## config.mk

```make
export PLATFORM = ihp-sg13g2
export DESIGN_NAME = ram_host_ctrl
export DESIGN_NICKNAME = d
export VERILOG_FILES = /design/src/rtl/ram_ctrl_pkg.sv /design/src/rtl/ram_parity_chk.sv /design/src/rtl/ram_host_ctrl.sv
export SDC_FILE = /design/constraint.sdc
export NUM_CORES = 1
export LEC_CHECK = 0
export ABC_CLOCK_PERIOD_IN_PS = 1000
export BUFFER_PORTS_ARGS = -buffer_cell sg13g2_buf_1
export CELL_PAD_IN_SITES_DETAIL_PLACEMENT = 1
export CELL_PAD_IN_SITES_GLOBAL_PLACEMENT = 2
export CORE_MARGIN = 20
export CORE_UTILIZATION = 31
export CTS_BUF_LIST = sg13g2_buf_8
export DETAILED_ROUTE_END_ITERATION = 8
export PLACE_DENSITY = 0.89
export SETUP_SLACK_MARGIN = 0.15
export SLEW_MARGIN = 30
export SYNTH_ARGS = -nofsm -noshare
export SYNTH_HDL_FRONTEND = slang
export SYNTH_SLANG_ARGS = --single-unit
```

## constraint.sdc

```tcl
create_clock -name clk -period 1 [get_ports clk]
set_input_delay 0.05 -clock clk [delete_from_list [all_inputs] [get_ports clk]]
set_output_delay 0.05 -clock clk [all_outputs]
set_load 0.02 [all_outputs]
```

## src/rtl/ram_ctrl_pkg.sv

```systemverilog
// ============================================================================
// Module      : ram_ctrl_pkg
// Description : Shared FSM state type and default widths for the RAM host
//               controller.
// Revision    : 1.0 - initial release
// ============================================================================
`default_nettype none

package ram_ctrl_pkg;

   localparam int C_MEM_WIDTH = 8;
   localparam int C_ADDR_SIZE = 8;
   localparam int C_PERR_MAX  = 255;

   typedef enum logic [2:0] {
      IDLE    = 3'd0,
      ADDR    = 3'd1,
      ACCESS  = 3'd2,
      DPIPE   = 3'd3,
      CAPTURE = 3'd4,
      RESP    = 3'd5
   } state_t;

   function automatic logic [7:0] sat_inc(input logic [7:0] value);
      return (value == 8'(C_PERR_MAX)) ? value : value + 8'd1;
   endfunction

endpackage

`default_nettype wire

```

## src/rtl/ram_parity_chk.sv

```systemverilog
// ============================================================================
// Module      : ram_parity_chk
// Description : Flags a mismatch between the XOR of a data word and the
//               parity bit delivered with it.
// Revision    : 1.0 - initial release
// ============================================================================
`default_nettype none

module ram_parity_chk #(
   parameter int WIDTH = 8
) (
   input  logic [WIDTH-1:0] data,
   input  logic             parity,
   input  logic             enable,
   output logic             mismatch
);

   assign mismatch = enable & ((^data) ^ parity);

endmodule

`default_nettype wire

```

## src/rtl/ram_host_ctrl.sv

```systemverilog
// ============================================================================
// Module      : ram_host_ctrl
// Description : Single-outstanding host request/response controller for a
//               RAM with optional address and read-data pipeline stages.
// Revision    : 1.0 - initial release
// ============================================================================
`default_nettype none

module ram_host_ctrl
   import ram_ctrl_pkg::*;
#(
   parameter int MEM_WIDTH = C_MEM_WIDTH,
   parameter int ADDR_SIZE = C_ADDR_SIZE,
   parameter int ADDR_PIPE = 1,
   parameter int DOUT_PIPE = 1,
   parameter int PARITY_EN = 1
) (
   input  logic                 clk,
   input  logic                 rst,

   input  logic                 req_valid,
   output logic                 req_ready,
   input  logic                 req_write,
   input  logic [ADDR_SIZE-1:0] req_addr,
   input  logic [MEM_WIDTH-1:0] req_wdata,

   output logic                 rsp_valid,
   input  logic                 rsp_ready,
   output logic                 rsp_write,
   output logic [MEM_WIDTH-1:0] rsp_rdata,
   output logic                 rsp_perr,
   output logic                 rsp_verr,
   output logic [7:0]           perr_count,

   output logic [ADDR_SIZE-1:0] ram_addr,
   output logic [MEM_WIDTH-1:0] ram_din,
   output logic                 ram_enable,
   output logic                 ram_wr_en,
   output logic                 ram_rd_en,
   output logic                 ram_addr_en,
   output logic                 ram_dout_en,
   input  logic [MEM_WIDTH-1:0] ram_dout,
   input  logic                 ram_parity,
   input  logic                 ram_valid
);

   state_t                 r_state;
   logic                   r_write;
   logic [ADDR_SIZE-1:0]   r_addr;
   logic [MEM_WIDTH-1:0]   r_wdata;
   logic                   r_req_ready;
   logic                   r_enable;
   logic                   r_wr_en;
   logic                   r_rd_en;
   logic                   r_addr_en;
   logic                   r_dout_en;
   logic                   r_rsp_valid;
   logic                   r_rsp_write;
   logic [MEM_WIDTH-1:0]   r_rsp_rdata;
   logic                   r_rsp_perr;
   logic                   r_rsp_verr;
   logic [7:0]             r_perr_count;

   logic                   w_par_en;
   logic                   w_par_mismatch;

   assign w_par_en = (PARITY_EN != 0);

   ram_parity_chk #(
      .WIDTH    (MEM_WIDTH)
   ) u_parity_chk (
      .data     (ram_dout),
      .parity   (ram_parity),
      .enable   (w_par_en),
      .mismatch (w_par_mismatch)
   );

   // Strobes and response flags are set on the transition into the state
   // that owns them, so every output comes straight from a flop.
   always_ff @(posedge clk) begin
      if (rst) begin
         r_state      <= IDLE;
         r_write      <= 1'b0;
         r_addr       <= '0;
         r_wdata      <= '0;
         r_req_ready  <= 1'b1;
         r_enable     <= 1'b0;
         r_wr_en      <= 1'b0;
         r_rd_en      <= 1'b0;
         r_addr_en    <= 1'b0;
         r_dout_en    <= 1'b0;
         r_rsp_valid  <= 1'b0;
         r_rsp_write  <= 1'b0;
         r_rsp_rdata  <= '0;
         r_rsp_perr   <= 1'b0;
         r_rsp_verr   <= 1'b0;
         r_perr_count <= 8'd0;
      end else begin
         r_enable  <= 1'b0;
         r_wr_en   <= 1'b0;
         r_rd_en   <= 1'b0;
         r_addr_en <= 1'b0;
         r_dout_en <= 1'b0;

         case (r_state)
            IDLE: begin
               if (req_valid && r_req_ready) begin
                  r_write     <= req_write;
                  r_addr      <= req_addr;
                  r_wdata     <= req_wdata;
                  r_req_ready <= 1'b0;
                  r_rsp_write <= req_write;
                  r_rsp_rdata <= '0;
                  r_rsp_perr  <= 1'b0;
                  r_rsp_verr  <= 1'b0;
                  if (ADDR_PIPE != 0) begin
                     r_state   <= ADDR;
                     r_addr_en <= 1'b1;
                  end else begin
                     r_state  <= ACCESS;
                     r_enable <= 1'b1;
                     r_wr_en  <= req_write;
                     r_rd_en  <= ~req_write;
                  end
               end
            end

            ADDR: begin
               r_state  <= ACCESS;
               r_enable <= 1'b1;
               r_wr_en  <= r_write;
               r_rd_en  <= ~r_write;
            end

            ACCESS: begin
               if (r_write) begin
                  r_state     <= RESP;
                  r_rsp_valid <= 1'b1;
               end else if (DOUT_PIPE != 0) begin
                  r_state   <= DPIPE;
                  r_dout_en <= 1'b1;
               end else begin
                  r_state <= CAPTURE;
               end
            end

            // The cycle right after ACCESS is where the RAM reports valid_out.
            DPIPE: begin
               r_state    <= CAPTURE;
               r_rsp_verr <= ~ram_valid;
            end

            CAPTURE: begin
               r_rsp_rdata <= ram_dout;
               r_rsp_perr  <= w_par_mismatch;
               if (DOUT_PIPE == 0) begin
                  r_rsp_verr <= ~ram_valid;
               end
               r_state     <= RESP;
               r_rsp_valid <= 1'b1;
            end

            RESP: begin
               if (rsp_ready) begin
                  r_state     <= IDLE;
                  r_rsp_valid <= 1'b0;
                  r_req_ready <= 1'b1;
                  if (r_rsp_perr) begin
                     r_perr_count <= sat_inc(r_perr_count);
                  end
               end
            end

            default: begin
               r_state     <= IDLE;
               r_req_ready <= 1'b1;
               r_rsp_valid <= 1'b0;
            end
         endcase
      end
   end

   assign req_ready   = r_req_ready;
   assign rsp_valid   = r_rsp_valid;
   assign rsp_write   = r_rsp_write;
   assign rsp_rdata   = r_rsp_rdata;
   assign rsp_perr    = r_rsp_perr;
   assign rsp_verr    = r_rsp_verr;
   assign perr_count  = r_perr_count;
   assign ram_addr    = r_addr;
   assign ram_din     = r_wdata;
   assign ram_enable  = r_enable;
   assign ram_wr_en   = r_wr_en;
   assign ram_rd_en   = r_rd_en;
   assign ram_addr_en = r_addr_en;
   assign ram_dout_en = r_dout_en;

endmodule

`default_nettype wire

```

## ihp-sg13g2_excerpts/config.mk

```make
# Excerpt of ihp-sg13g2/config.mk
# The design's config.mk overrides what is set with ?=.
export DONT_USE_CELLS += \
sg13g2_lgcp_1 \
sg13g2_sighold \
sg13g2_slgcp_1 \
sg13g2_dfrbp_2
export IO_PLACER_V ?= Metal2
export IO_PLACER_H ?= Metal3
export CORE_MARGIN ?= 17.5
export PLACE_DENSITY ?= 0.65
export MIN_ROUTING_LAYER    ?= Metal2
export MAX_ROUTING_LAYER    ?= Metal5
```

## ihp-sg13g2_excerpts/tech.lef

```lef
# Excerpt of ihp-sg13g2/lef/sg13g2_tech.lef
LAYER Metal2
  TYPE ROUTING ;
  DIRECTION VERTICAL ;
  PITCH 0.48 ;
  WIDTH 0.20 ;
END Metal2
LAYER Metal3
  TYPE ROUTING ;
  DIRECTION HORIZONTAL ;
  PITCH 0.42 ;
  WIDTH 0.20 ;
END Metal3
LAYER Metal4
  TYPE ROUTING ;
  DIRECTION VERTICAL ;
  PITCH 0.48 ;
  WIDTH 0.20 ;
END Metal4
LAYER Metal5
  TYPE ROUTING ;
  DIRECTION HORIZONTAL ;
  PITCH 0.42 ;
  WIDTH 0.20 ;
END Metal5
# Excerpt of ihp-sg13g2/lef/sg13g2_stdcell.lef
SITE CoreSite
  CLASS CORE ;
  SIZE 0.48 BY 3.78 ;
END CoreSite
```

## ihp-sg13g2_excerpts/setRC.tcl

```tcl
# Excerpt of ihp-sg13g2/setRC.tcl
# Resistance in kohm and capacitance in pF, per um of wire. Final timing uses extracted values instead.
set_layer_rc -layer Metal2 -resistance 2.53519E-03 -capacitance 1.69121E-04
set_layer_rc -layer Metal3 -resistance 1.54329E-03 -capacitance 1.82832E-04
set_layer_rc -layer Metal4 -resistance 6.31424E-04 -capacitance 1.66454E-04
set_layer_rc -layer Metal5 -resistance 6.84051E-04 -capacitance 8.57431E-05
set_wire_rc -signal -resistance 2.07259E-03 -capacitance 1.73072E-04
set_wire_rc -clock -resistance 2.48603E-03 -capacitance 1.44812E-04
```

## ihp-sg13g2_excerpts/cells.lib

```liberty
/* Parts of the Liberty data used for synthesis and timing (excerpt, values as in the source).
   Cells: for some kinds of gate, the type with the most total area after synthesis (run 1). Some
   cells of the worst setup path after synthesis (run 1) are included. Delay tables are given for
   some arcs of that path. Further tables are examples, with their first few index points only.
   Everything else is left out. */
/* ihp-sg13g2/lib/sg13g2_stdcell_typ_1p20V_25C.lib */
library (sg13g2_stdcell_typ_1p20V_25C) {
  delay_model : table_lookup;
  capacitive_load_unit (1,pf);
  leakage_power_unit : "1pW";
  time_unit : "1ns";
  voltage_unit : "1V";
  nom_temperature : 25;
  nom_voltage : 1.2;
  operating_conditions (sg13g2_stdcell_typ_1p20V_25C) {
    process : 1;
    temperature : 25;
    voltage : 1.2;
  }
  power_lut_template (POWER_7x7ds1) {
    variable_1 : input_transition_time;
    variable_2 : total_output_net_capacitance;
  }
  lu_table_template (TIMING_DELAY_7x7ds1) {
    variable_1 : input_net_transition;
    variable_2 : total_output_net_capacitance;
  }
  power_lut_template (passive_POWER_7x1ds1) {
    variable_1 : input_transition_time;
  }
  cell (sg13g2_a21oi_1) {
    area : 9.072;
    cell_leakage_power : 114.477;
    pin (Y) {
      direction : "output";
      function : "!((A1*A2)+B1)";
    }
    pin (A1) {
      direction : "input";
      capacitance : 0.00301392;
      rise_capacitance : 0.00298592;
      fall_capacitance : 0.00304192;
    }
    pin (A2) {
      direction : "input";
      capacitance : 0.00304949;
      rise_capacitance : 0.00309582;
      fall_capacitance : 0.00300316;
    }
    pin (B1) {
      direction : "input";
      capacitance : 0.00287829;
      rise_capacitance : 0.0029488;
      fall_capacitance : 0.00280779;
    }
  }
  cell (sg13g2_buf_16) {
    area : 45.36;
    pin (X) {
      direction : "output";
      function : "A";
      timing () {
        related_pin : "A";
        timing_sense : positive_unate;
        timing_type : combinational;
        cell_fall (TIMING_DELAY_7x7ds1) {
          index_1 ("0.0186, 0.0966, 0.174, 0.3294, 0.6408, 1.263, 2.5074");
          index_2 ("0.001, 0.3744, 0.624, 1.0368, 1.728, 2.88, 4.8");
          values ( \
            "0.0631229, 0.12956, 0.165312, 0.223308, 0.320019, 0.480939, 0.749005", \
            "0.100157, 0.167888, 0.203552, 0.261638, 0.358405, 0.519348, 0.78702", \
            "0.124746, 0.194519, 0.230303, 0.288416, 0.385101, 0.546034, 0.813954", \
            "0.160312, 0.234926, 0.270804, 0.328902, 0.425571, 0.586231, 0.854067", \
            "0.208986, 0.292811, 0.329244, 0.386726, 0.482565, 0.643289, 0.910704", \
            "0.26891, 0.367907, 0.406347, 0.464199, 0.560185, 0.719694, 0.985989", \
            "0.346639, 0.465055, 0.50836, 0.569306, 0.66554, 0.826143, 1.0922" \
          );
        }
      }
    }
    pin (A) {
      direction : "input";
      capacitance : 0.0170499;
      rise_capacitance : 0.0173358;
      fall_capacitance : 0.016764;
    }
  }
  cell (sg13g2_dfrbpq_1) {
    area : 48.9888;
    cell_leakage_power : 510.516;
    pin (Q) {
      direction : "output";
      function : "IQ";
    }
    pin (CLK) {
      direction : "input";
      capacitance : 0.00276968;
      rise_capacitance : 0.00296935;
      fall_capacitance : 0.00253673;
      internal_power () {
        rise_power (passive_POWER_7x1ds1) {
          index_1 ("0.0186, 0.0966");
          values ( \
            "0.0110468, 0.0106605" \
          );
        }
      }
    }
    pin (D) {
      direction : "input";
      capacitance : 0.00141962;
      rise_capacitance : 0.00140953;
      fall_capacitance : 0.00142972;
    }
    pin (RESET_B) {
      direction : "input";
      capacitance : 0.00508666;
      rise_capacitance : 0.00509659;
      fall_capacitance : 0.00507838;
    }
    ff (IQ,IQN) {
      clear : "RESET_B'";
      clocked_on : "CLK";
      next_state : "D";
    }
  }
  cell (sg13g2_nand2_1) {
    area : 7.2576;
    cell_leakage_power : 81.2456;
    pin (Y) {
      direction : "output";
      function : "!(A*B)";
      internal_power () {
        related_pin : "B";
        rise_power (POWER_7x7ds1) {
          index_1 ("0.0186, 0.0966, 0.174");
          index_2 ("0.001, 0.0234, 0.039");
          values ( \
            "0.00191815, 0.00206323, 0.00203896", \
            "0.00176814, 0.00192937, 0.00193448", \
            "0.00188254, 0.00186873, 0.00190522" \
          );
        }
      }
    }
    pin (A) {
      direction : "input";
      capacitance : 0.00288593;
      rise_capacitance : 0.00292764;
      fall_capacitance : 0.00284422;
    }
    pin (B) {
      direction : "input";
      capacitance : 0.00297812;
      rise_capacitance : 0.00309603;
      fall_capacitance : 0.0028602;
    }
  }
  cell (sg13g2_nor2_1) {
    area : 7.2576;
    cell_leakage_power : 82.9235;
    pin (Y) {
      direction : "output";
      function : "!(A+B)";
    }
    pin (A) {
      direction : "input";
      capacitance : 0.00304068;
      rise_capacitance : 0.00301218;
      fall_capacitance : 0.00306918;
    }
    pin (B) {
      direction : "input";
      capacitance : 0.00291906;
      rise_capacitance : 0.00299277;
      fall_capacitance : 0.00284534;
    }
  }
  cell (sg13g2_nor3_2) {
    area : 16.3296;
    pin (Y) {
      direction : "output";
      function : "!(A+B+C)";
      timing () {
        related_pin : "A";
        timing_sense : negative_unate;
        timing_type : combinational;
        cell_rise (TIMING_DELAY_7x7ds1) {
          index_1 ("0.0186, 0.0966, 0.174, 0.3294, 0.6408, 1.263, 2.5074");
          index_2 ("0.001, 0.0468, 0.078, 0.1296, 0.216, 0.36, 0.6");
          values ( \
            "0.0698204, 0.274513, 0.411829, 0.638429, 1.01783, 1.65016, 2.70379", \
            "0.0948904, 0.301871, 0.439684, 0.66699, 1.04692, 1.67923, 2.73304", \
            "0.109775, 0.323608, 0.461461, 0.688967, 1.06903, 1.70201, 2.75691", \
            "0.128533, 0.362803, 0.502901, 0.731004, 1.11134, 1.74478, 2.79978", \
            "0.149125, 0.428172, 0.57874, 0.814054, 1.19694, 1.83053, 2.88534", \
            "0.168562, 0.527175, 0.698296, 0.957682, 1.35908, 2.00138, 3.05584", \
            "0.199321, 0.666973, 0.881741, 1.18385, 1.63132, 2.31513, 3.39595" \
          );
        }
      }
    }
    pin (A) {
      direction : "input";
      capacitance : 0.00575969;
      rise_capacitance : 0.00569391;
      fall_capacitance : 0.00582547;
    }
    pin (B) {
      direction : "input";
      capacitance : 0.0057518;
      rise_capacitance : 0.00575015;
      fall_capacitance : 0.00575344;
    }
    pin (C) {
      direction : "input";
      capacitance : 0.00557185;
      rise_capacitance : 0.00574315;
      fall_capacitance : 0.00540054;
    }
  }
  cell (sg13g2_xnor2_1) {
    area : 14.5152;
    cell_leakage_power : 194.767;
    pin (Y) {
      direction : "output";
      function : "!(A^B)";
    }
    pin (A) {
      direction : "input";
      capacitance : 0.00562179;
      rise_capacitance : 0.00565498;
      fall_capacitance : 0.0055886;
    }
    pin (B) {
      direction : "input";
      capacitance : 0.00508831;
      rise_capacitance : 0.00510961;
      fall_capacitance : 0.00506701;
    }
  }
}
```

Cells and area after synthesis (run 1), for the excerpt's cell types
{"cell": "dfrbpq_1", "n": 45, "total_area_um2": 2204.5}
{"cell": "nand2_1", "n": 38, "total_area_um2": 275.8}
{"cell": "a21oi_1", "n": 28, "total_area_um2": 254.0}
{"cell": "nor2_1", "n": 19, "total_area_um2": 137.9}
{"cell": "xnor2_1", "n": 7, "total_area_um2": 101.6}
{"cell": "buf_16", "n": 1, "total_area_um2": 45.4}
{"cell": "nor3_2", "n": 1, "total_area_um2": 16.3}
{"cell": "types not in the excerpt (23)", "n": 74, "total_area_um2": 774.4}
{"cell": "all cells", "n": 213, "total_area_um2": 3809.9}

Worst setup path after synthesis (run 1), arc by arc
OpenSTA, ideal clock, no wires.
{"block": "synth_launch", "path_type": "flip-flop to flip-flop", "launch_clock_arrival_ns": 0.0000}
{"cell": "dfrbpq_1", "arc": "CLK->Q", "edges": "rise->fall", "in_slew_ns": 0.0000, "load_cap_pF": 0.0222, "cell_delay_ns": 0.1972, "out_arrival_ns": 0.1972}
{"cell": "buf_16", "arc": "A->X", "edges": "fall->fall", "in_slew_ns": 0.0753, "load_cap_pF": 0.0285, "cell_delay_ns": 0.0950, "out_arrival_ns": 0.2923}
{"cell": "nand2b_2", "arc": "A_N->Y", "edges": "fall->fall", "in_slew_ns": 0.0232, "load_cap_pF": 0.0176, "cell_delay_ns": 0.1241, "out_arrival_ns": 0.4164}
{"cell": "nor3_2", "arc": "A->Y", "edges": "fall->rise", "in_slew_ns": 0.0664, "load_cap_pF": 0.0148, "cell_delay_ns": 0.1475, "out_arrival_ns": 0.5639}
{"cell": "and3_1", "arc": "C->X", "edges": "rise->rise", "in_slew_ns": 0.1423, "load_cap_pF": 0.0082, "cell_delay_ns": 0.1690, "out_arrival_ns": 0.7328}
{"cell": "mux2_1", "arc": "S->X", "edges": "rise->fall", "in_slew_ns": 0.0550, "load_cap_pF": 0.0025, "cell_delay_ns": 0.1585, "out_arrival_ns": 0.8914}
{"cell": "and2_1", "arc": "B->X", "edges": "fall->fall", "in_slew_ns": 0.0364, "load_cap_pF": 0.0014, "cell_delay_ns": 0.0707, "out_arrival_ns": 0.9621}
{"block": "synth_capture", "t_arrival_ns": 0.9621, "t_required_ns": 0.8830, "slack_ns": -0.0791}

==> impl_metrics.csv, run 1 <==
group,metric,value,unit
pwr,combinationalPowerShare,15.6,%
clock_network,htree_levels,3,
global_route,antenna_found_initial,0,
global_route,grt_pass1_vias,2036,
clock_network,numCtsBuffers,9,
timing,worst_pin_slew,0.253,ns
pwr,powerDensity,795,nW/um2
placement,dp.final_hpwl,6720,um
global_route,grt_use_metal2,14.9,%
timing,tns,-0.0193,ns
clock_network,cts_tree,"built",
clock_network,clk_pin_slew,0.03,ns
routing,routed_wl,8990,um
clock_network,clock_latency,0.17,ns
clock_network,clockBufferDepth,2,
pwr,ir_drop,8.62,mV
routing,wirelength_metal2,5470,um
pwr,seq_power_share,58.4,%
critical_path,required,1.06,ns
critical_path,r2r-start,"perr_count[2]$_SDFFE_PP0P_",
global_route,grt_use_metal3,7.60,%
synthesis,yosys.area.top_type_share,57.9,%
synthesis,synth.avg_cell_area,17.9,um2
timing,rsz0062_at_grt,"true",
timing,holdWs,0.0511,ns
synthesis,synth.mux.area_fraction,0.952,%
pwr,pwr-share-clk,26.0,%
floorplanning,fp.dieH,151,um
critical_path,worstReg2RegEnd,"perr_count[6]$_SDFFE_PP0P_",
floorplanning,coreArea,11700,um2
pwr,p_leak,366,nW
synthesis,synthXorXnorAreaFrac,3.43,%
placement,gp_congestion,0.518,
layout,final_net_count,415,
synthesis,netlist_instances,213,
floorplanning,ioPinCount,73,
timing,layout_min_cycle_time,1.02,ns
global_route,grt_overflow_total,0,
flow_run,drv_cap,0,
floorplanning,initial_utilization,32.6,%
pwr,fin_total_pwr,0.00449,W
synthesis,synth.area.top_cells,"dfrbpq_1, nand2_1, a21oi_1",
routing,dr.pass1.iters,4,
timing,finalHoldViolCount,0,
placement,port_buffers,72,
timing,slew_headroom,89.9,%
worst_hold_path,hp-class,"in -> reg",
layout,fill_cells,837,
pwr,intPower,0.00358,W
layout,antenna_cells,0,
critical_path,criticalPathCategory,"reg -> reg",
synthesis,yosysTopAreaCell,"dfrbpq_1",
routing,vias_per_cell,4.90,
routing,detail_route.wl_per_cell,23.2,um
floorplanning,num_rows,28,
routing,wl_metal3,3390,um
layout,area_growth,48.2,%
timing,period_share,102,%
clock_network,cts_hold_buf,0,
global_route,gr-usage-metal4,0,%
routing,drc,0,
status,violations,"setup timing",
synthesis,synthSimpleGateAreaFrac,21.1,%
floorplanning,fp.dieW,151,um
critical_path,start_kind,"flip-flop",
floorplanning,n_tap_cell,0,
critical_path,crit_path_end,"perr_count[6]$_SDFFE_PP0P_",
pwr,p_switching,0.000915,W
synthesis,synth_compound_area_share,11.3,%
layout,drive_above_1_share,27.8,%
routing,drt-initial-drc-count,44,
routing,dr_total_vias,1900,
synthesis,ys_types,30,
synthesis,synth_comb_area_leader,"simple AND/OR/NAND/NOR gates",
timing,worst_clock_skew,0.00377,ns
synthesis,yosys_register_bits,45,
synthesis,yosysSeqAreaShare,57.9,%
timing,setup_viol,1,
critical_path,startpoint,"perr_count[2]$_SDFFE_PP0P_",
critical_path,reg2reg_depth,5,
timing,slew_viol_final,0,
critical_path,reg2reg_slack,-0.02,ns
timing,max_freq,981,MHz
clock_network,clock-sinks,45,
timing,worst_slack,-0.0193,ns
synthesis,synth_area,3810,um2
global_route,busiest_layer,"Metal2",
global_route,grt_max_degree,9,
synthesis,yosysWarnings,1,
floorplanning,die-area,22800,um2
routing,wl_metal4,133,um
global_route,grt_pass1_wl,13600,um
critical_path,critical_path.max_fanout,2,
pwr,switching_share,20.4,%
status,status,"finished, violations left",
global_route,grt_use_total,5.42,%
clock_network,cts_root_buf,"buf_8",
routing,antenna_left,0,
critical_path,crit_arrival,1.08,ns
synthesis,synth-main-ff-cell,"dfrbpq_1",
critical_path,critPathCaptureType,"flip-flop",
timing,drv_fanout,0,
## critical path, stage by stage, from the launching register on
cell	delay, ns
dfrbpq_2	0.19
nand4_1	0.18
nor3_2	0.13
and3_1	0.17
mux2_1	0.16
and2_1	0.07
## worst min path at each step
stage | startpoint | to | slack [ns] | cells after the start
6_report | req_addr[1] | ram_addr[1]$_SDFFE_PP0P_ | 0.05 | 3
5_1_grt | req_addr[3] | ram_addr[3]$_SDFFE_PP0P_ | 0.04 | 3
4_1_cts | req_addr[2] | ram_addr[2]$_SDFFE_PP0P_ | 0.04 | 3
3_5_place_dp | req_addr[7] | ram_addr[7]$_SDFFE_PP0P_ | 0.23 | 3
3_3_place_gp | req_wdata[2] | ram_din[2]$_SDFFE_PP0P_ | 0.23 | 3
2_1_floorplan | req_wdata[5] | ram_din[5]$_SDFFE_PP0P_ | 0.15 | 2
## cell type report
cell class	count	area [um2]	share of cell area [%]
Clock buffer	9	212	3.76
Multi-Input combinational cell	151	1660	29.5
Sequential cell	45	2220	39.4
Inverter	4	21.8	0.386
Clock inverter	6	32.7	0.578
Tie cell	45	327	5.78
Timing Repair Buffer	128	1160	20.6
## sequential cells by signal (all words and copies together), names as in the netlist
name / cells
perr_count: 8
ram_addr: 8
ram_din: 8
rsp_rdata: 8
r_state: 3
ram_addr_en: 1
ram_dout_en: 1
ram_enable: 1
ram_rd_en: 1
ram_wr_en: 1
req_ready: 1
rsp_perr: 1
rsp_valid: 1
rsp_verr: 1
rsp_write: 1
## repair_timing
| item | in CTS | in global routing |
|---|---|---|
| setup endpoints to repair | 36 | 42 |
| hold endpoints to repair | 0 | 0 |
| setup buffers | 18 | 9 |
| pin swaps | 31 | 22 |
| resized for setup | 32 | 38 |
## routing by layer
| layer | vias up | share of wire [%] |
|---|---|---|
| Metal1 | 1054 | - |
| Metal4 | 2 | 1.5 |
| Metal2 | 819 | 61 |
| Metal3 | 25 | 38 |
| Metal5 | - | 0.011 |
## placed cells by master (no fill, tap or decap), drive strengths merged, types with 3 or more instances in the layout
cell,n
o21ai,7
and2,5
a22oi,8
or2,4
nand2,38
tiehi,45
dfrbpq,45
xnor2,7
nor3,5
buf,137
nand4,3
a21oi,28
nand2b,4
nand3,8
inv,10
nor2,21
## metrics by stage
stage	cells	setup WS [ns]	util [%]	area [um2]
after floorplan	257	-0.0373	-	4300
after global placement	346	0.00415	41.3	4830
after detailed placement	346	-0.0252	41.3	4830
after CTS	379	0.0219	45.8	5360
after global routing	388	-0.0892	48.3	5650
final	388	-0.0193	48.3	5650
## cell families (layout without fill, tap and decap cells)
| kind of cell | count (synthesis) | in the layout |
|---|---|---|
| other | 1 | 45 |
| xor gates and xnor gates | 9 | 9 |
| and+or+nand+nor | 95 | 95 |
| buffers and inverters | 16 | 147 |
| DFF | 45 | 45 |
| AOI/OAI and AO/OA | 45 | 45 |
| muxes | 2 | 2 |
## cell usage after synthesis (3+ instances only)
cell,number
dfrbpq_1,45
nand2_1,38
a21oi_1,28
nor2_1,19
a22oi_1,8
nand3_1,8
buf_1,7
o21ai_1,7
xnor2_1,7
and2_1,5
inv_1,4
nor3_1,4
or2_1,4
nand2b_1,3
nand4_1,3
## power by group through the flow
stage / clock network, W / registers [W] / logic, W
finish: 0.00117 / 0.00262 / 0.000699
detailed placement: 0 / 0.00265 / 0.000498
CTS: 0.00119 / 0.00262 / 0.000607
global placement: 0 / 0.00264 / 0.000493
global route: 0.00125 / 0.00263 / 0.000765
floorplan: 0 / 0.00269 / 0.000333
No activity file was read; power rests on OpenSTA's default activity.
==> run 2, diff against run 1 <==
ABC_AREA = 1   (was default)
CORE_UTILIZATION = 30   (was 31)
==> run 2 against run 1 <==
Sequential cell count unchanged. Clock skew up 0.0015 ns. The run still ends with setup timing unresolved. Highest routed layer is now Metal4. Global-route usage down 0.11 points. Worst hold slack better by 0.026 ns. Largest cell class unchanged.
==> impl_metrics.csv, run 2 <==
group,metric,value,unit
floorplanning,fp.dieH,152,um
floorplanning,fp.dieW,152,um
floorplanning,n_tap_cell,0,
synthesis,synth.area.top_cells,"dfrbpq_1, a21oi_1, inv_1",
global_route,grt_max_degree,9,
timing,tns,-0.00555,ns
worst_hold_path,hp-class,"in -> reg",
synthesis,ys_types,26,
synthesis,ys_top_cells_by_count,"dfrbpq_1, inv_1, a21oi_1, nor2_1, o21ai_1",
layout,area_growth,46.9,%
clock_network,clockBufferDepth,2,
floorplanning,initial_utilization,30.9,%
synthesis,synth-main-ff-cell,"dfrbpq_1",
critical_path,criticalPathCategory,"reg -> reg",
timing,layout_min_cycle_time,1.00,ns
clock_network,clock_latency,0.18,ns
synthesis,yosysWarnings,1,
routing,routed_wl,8890,um
routing,drc,0,
synthesis,yosys_register_bits,45,
timing,setup_viol,3,
timing,max_freq,996,MHz
floorplanning,die-area,23200,um2
status,status,"finished, violations left",
placement,port_buffers,72,
flow_run,drv_cap,0,
critical_path,start_kind,"flip-flop",
floorplanning,coreArea,12300,um2
timing,worst_pin_slew,0.210,ns
synthesis,netlist_instances,230,
timing,rsz0062_at_grt,"true",
global_route,grt_pass1_vias,2118,
layout,drive_above_1_share,21.2,%
timing,slew_viol_final,0,
timing,finalHoldViolCount,0,
critical_path,critical_path.max_fanout,4,
timing,worst_slack,-0.00384,ns
global_route,grt_use_total,5.31,%
timing,slew_headroom,91.6,%
routing,drt-initial-drc-count,51,
critical_path,crit_arrival,1.05,ns
placement,gp_congestion,0.539,
clock_network,clock-sinks,45,
routing,detail_route.wl_per_cell,21.9,um
clock_network,numCtsBuffers,9,
clock_network,cts_root_buf,"buf_8",
timing,worst_clock_skew,0.00531,ns
layout,layout_common_cells,"buf_1, tiehi, dfrbpq_1",
synthesis,yosysSeqAreaShare,58.1,%
floorplanning,ioPinCount,73,
critical_path,critPathCaptureType,"flip-flop",
routing,vias_per_cell,4.80,
global_route,antenna_found_initial,0,
global_route,grt_pass1_wl,13700,um
pwr,powerDensity,1120,nW/um2
synthesis,yosysMostFrequentCell,"dfrbpq_1",
placement,dp.final_hpwl,6640,um
synthesis,synth.avg_cell_area,16.5,um2
layout,fill_cells,893,
synthesis,yosysTopAreaCell,"dfrbpq_1",
clock_network,cts_tree,"built",
status,violations,"setup timing",
floorplanning,num_rows,29,
timing,drv_fanout,0,
routing,dr_total_vias,1947,
timing,period_share,100,%
critical_path,required,1.05,ns
synthesis,synth_area,3790,um2
synthesis,yosys.area.top_type_share,58.1,%
pwr,ir_drop,9.48,mV
clock_network,clk_pin_slew,0.03,ns
layout,final_net_count,432,
global_route,grt_overflow_total,0,
clock_network,htree_levels,3,
pwr,p_leak,407,nW
placement,place_worst_setup_slack,0.00580,ns
routing,dr.pass1.iters,4,
layout,multi_input_area,1340,um2
layout,seq_area,2220,um2
routing,antenna_left,0,
layout,antenna_cells,0,
clock_network,cts_hold_buf,0,
layout,layout.cells.most_common,"buf_1",
-- run 2: cell types whose count changed after synthesis, sizes merged, moves of 4 or more --
cell | previous run | this run
nand2 | 38 | 20
or2 | 4 | 0
and2 | 5 | 0
nor2 | 21 | 26
o21ai | 7 | 22
inv | 4 | 41
-- run 2: timing repair --
action                     4_1_cts  5_1_grt
setup endpoints to repair       41       45
hold endpoints to repair         0        0
gates resized for setup         31       34
pin swaps                       15       20
setup buffers                   22       12
-- run 2: worst max-delay path, stage by stage (launching register included) --
cell,delay [ns]
dfrbpq_2,0.20
buf_1,0.08
nor3_2,0.12
nand3_1,0.10
inv_2,0.06
buf_2,0.08
nand2_2,0.07
nor2_2,0.09
inv_2,0.04
a21oi_2,0.05
-- run 2: final cells by class --
type | count | area share (%)
Clock buffer | 9 | 3.81
Clock inverter | 7 | 0.684
Inverter | 41 | 4.49
Multi-Input combinational cell | 134 | 24.0
Sequential cell | 45 | 39.8
Tie cell | 45 | 5.86
Timing Repair Buffer | 125 | 21.3
-- run 2: per-layer routing --
metal / up-vias / track usage (%) / wire [um]
Metal2: 852 / 14.3 / 5350
Metal3: 4 / 7.74 / 3530
Metal4: 0 / 0 / 9
Metal5: - / 0 / 0
Metal1: 1091 / - / -
-- run 2: logic make-up after synthesis --
family | Yosys count | synth area share (%)
DFF | 45 | 58.1
xor gates and xnor gates | 4 | 1.53
AOI/OAI and AO/OA | 63 | 15.9
and+or+nand+nor | 67 | 15.0
other | 1 | 0.191
buffers and inverters | 50 | 9.28
-- run 2: worst paths after layout --
kind                                 from                         end  slack, ns  cells after the start
hold reg to reg   ram_din[3]$_SDFFE_PP0P_     ram_din[3]$_SDFFE_PP0P_       0.28                      2
setup / recovery  r_state[1]$_SDFFE_PP0P_  perr_count[7]$_SDFFE_PP0P_     -0.004                      9
hold / removal                req_addr[3]    ram_addr[3]$_SDFFE_PP0P_       0.08                      3
setup reg to reg  r_state[1]$_SDFFE_PP0P_  perr_count[7]$_SDFFE_PP0P_     -0.004                      9
-- run 2: per-stage QoR --
step	utilization [%]	total power [W]	cells	hold WS (ns)	instance area, um2
final	45.4	0.00622	406	0.0772	5570
after global routing	45.4	0.00655	406	0.0664	5570
after CTS	43.1	0.00594	394	0.0694	5280
after detailed placement	38.3	0.00441	356	0.260	4700
after global placement	38.3	0.00437	356	0.257	4700
after floorplan	-	0.00397	274	0.116	4130
-- run 2: where the power goes --
group / switching (W) / internal, W / total, W
sequential: 0.000123 / 0.00297 / 0.00309
clock: 0.000485 / 0.000683 / 0.00117
combinational: 0.00102 / 0.000947 / 0.00197
total: 0.00163 / 0.00460 / 0.00622
==> run 3, diff against run 2 <==
==> constraint.sdc (replaced) <==
create_clock -name clk -period 1 [get_ports clk]
set_input_delay 0.05 -clock clk [delete_from_list [all_inputs] [get_ports clk]]
set_output_delay 0.05 -clock clk [all_outputs]
set_load 0.05 [all_outputs]
==> run 3 against run 2 <==
The run now ends clean. Sequential share of layout area up 1.1 points. Count of clock-buffer cells in the layout unchanged. Wire length up 0.65%. Power up 5.6%. Global-route usage unchanged. Clock power about the same. Register-to-register slack better by 0.03 ns.
==> impl_metrics.csv, run 3 (synthesis results as in run 2) <==
group,metric,value,unit
layout,layout_common_cells,"buf_1, tiehi, inv_1",
routing,routed_wl,8940,um
clock_network,cts_tree,"built",
pwr,powerDensity,1210,nW/um2
floorplanning,initial_utilization,30.9,%
flow_run,drv_cap,0,
placement,dp.final_hpwl,6650,um
routing,antenna_left,0,
critical_path,worstReg2RegEnd,"ram_din[0]$_SDFFE_PP0P_",
critical_path,crit_path_end,"ram_din[0]$_SDFFE_PP0P_",
placement,dp.cells,357,
routing,wirelength_metal2,5560,um
clock_network,clock-sinks,45,
routing,wl_metal4,163,um
timing,worst_slack,0.0298,ns
floorplanning,fp.dieW,152,um
global_route,grt_max_degree,9,
critical_path,reg2reg_depth,8,
timing,tns,0,ns
critical_path,required,1.05,ns
critical_path,critical_path.max_fanout,8,
timing,period_share,97.0,%
timing,finalHoldViolCount,0,
timing,max_freq,1030,MHz
placement,post_dp_cell_area,4730,um2
global_route,grt_pass1_wl,13600,um
layout,antenna_cells,0,
critical_path,r2r-start,"r_state[1]$_SDFFE_PP0P_",
pwr,p_leak,413,nW
floorplanning,fp.dieH,152,um
floorplanning,ioPinCount,73,
pwr,ir_drop,9.48,mV
timing,layout_min_cycle_time,0.970,ns
routing,drt-initial-drc-count,63,
routing,dr_total_vias,1947,
timing,slew_viol_final,0,
timing,slew_headroom,90.0,%
routing,dr.pass1.iters,4,
floorplanning,die-area,23200,um2
placement,port_buffers,72,
placement,place_worst_setup_slack,0.0270,ns
layout,drive_above_1_share,21.2,%
critical_path,crit_arrival,1.02,ns
clock_network,htree_levels,3,
timing,worst_pin_slew,0.250,ns
clock_network,cts_root_buf,"buf_8",
layout,fin_area,5440,um2
routing,drc,0,
clock_network,numCtsBuffers,9,
timing,worst_clock_skew,0.00113,ns
clock_network,clockBufferDepth,2,
layout,fin_util,44.4,%
global_route,antenna_found_initial,0,
worst_hold_path,hp-start,"req_addr[5]",
clock_network,clock_latency,0.17,ns
layout,layout.cells.most_common,"buf_1",
global_route,grt_overflow_total,0,
timing,rsz0062_at_grt,"true",
worst_hold_path,worstHoldPathCells,3,
routing,wl_metal3,3220,um
placement,gp_congestion,0.532,
layout,final_cells,396,
layout,area_growth,43.5,%
worst_hold_path,hp-class,"in -> reg",
clock_network,cts_hold_buf,0,
critical_path,critPathCaptureType,"flip-flop",
routing,detail_route.wl_per_cell,22.6,um
global_route,grt_pass1_vias,2027,
status,status,"finished clean",
critical_path,start_kind,"flip-flop",
floorplanning,num_rows,29,
layout,final_net_count,422,
critical_path,reg2reg_slack,0.03,ns
floorplanning,n_tap_cell,0,
floorplanning,coreArea,12300,um2
clock_network,clk_pin_slew,0.03,ns
global_route,grt_use_total,5.31,%
critical_path,criticalPathCategory,"reg -> reg",
timing,setup_viol,0,
timing,drv_fanout,0,
routing,vias_per_cell,4.92,
critical_path,startpoint,"r_state[1]$_SDFFE_PP0P_",
[run 3: power breakdown]
group	internal (W)	switching (W)	total [W]
sequential	0.00297	0.000128	0.00310
clock	0.000683	0.000480	0.00116
combinational	0.000908	0.00140	0.00231
[run 3: worst min path at each step]
| stage | end | slack, ns |
|---|---|---|
| after floorplan | ram_enable$_SDFF_PP0_ | 0.12 |
| after global placement | ram_addr[0]$_SDFFE_PP0P_ | 0.25 |
| after detailed placement | ram_rd_en$_SDFF_PP0_ | 0.26 |
| after CTS | ram_addr[0]$_SDFFE_PP0P_ | 0.07 |
| after global routing | ram_addr[5]$_SDFFE_PP0P_ | 0.07 |
| final | ram_addr[5]$_SDFFE_PP0P_ | 0.07 |
[run 3: metal layers]
| layer | up-vias | GRT usage [%] | part of all wire, % |
|---|---|---|---|
| Metal1 | 1060 | - | - |
| Metal2 | 863 | 15.5 | 62 |
| Metal3 | 24 | 6.82 | 36 |
| Metal4 | 0 | 0 | 1.8 |
| Metal5 | - | 0 | 0 |
[run 3: repair_timing]
item | CTS | global route
setup buffers | 17 | 6
pin swaps | 16 | 23
endpoints found under the setup margin | 42 | 42
resized for setup | 35 | 17
[run 3: through the flow]
stage	hold WS [ns]	total power, W
5_1_grt	0.0749	0.00685
3_3_place_gp	0.254	0.00471
3_5_place_dp	0.260	0.00474
2_1_floorplan	0.116	0.00433
4_1_cts	0.0673	0.00641
6_report	0.0729	0.00657
[run 3: critical path: stages, from the launching register on]
cell	delay (ns)
dfrbpq_2	0.21
nor2_2	0.07
inv_2	0.05
nor2_2	0.08
nand2b_2	0.09
buf_8	0.12
buf_8	0.08
o21ai_1	0.09
a21oi_1	0.05
[run 3: layout make-up]
cell class,count,area (um2)
Fill cell,898,6820
Sequential cell,45,2220
Multi-Input combinational cell,134,1340
Timing Repair Buffer,115,1060
Tie cell,45,327
Inverter,41,249
Clock buffer,9,212
Clock inverter,7,38.1
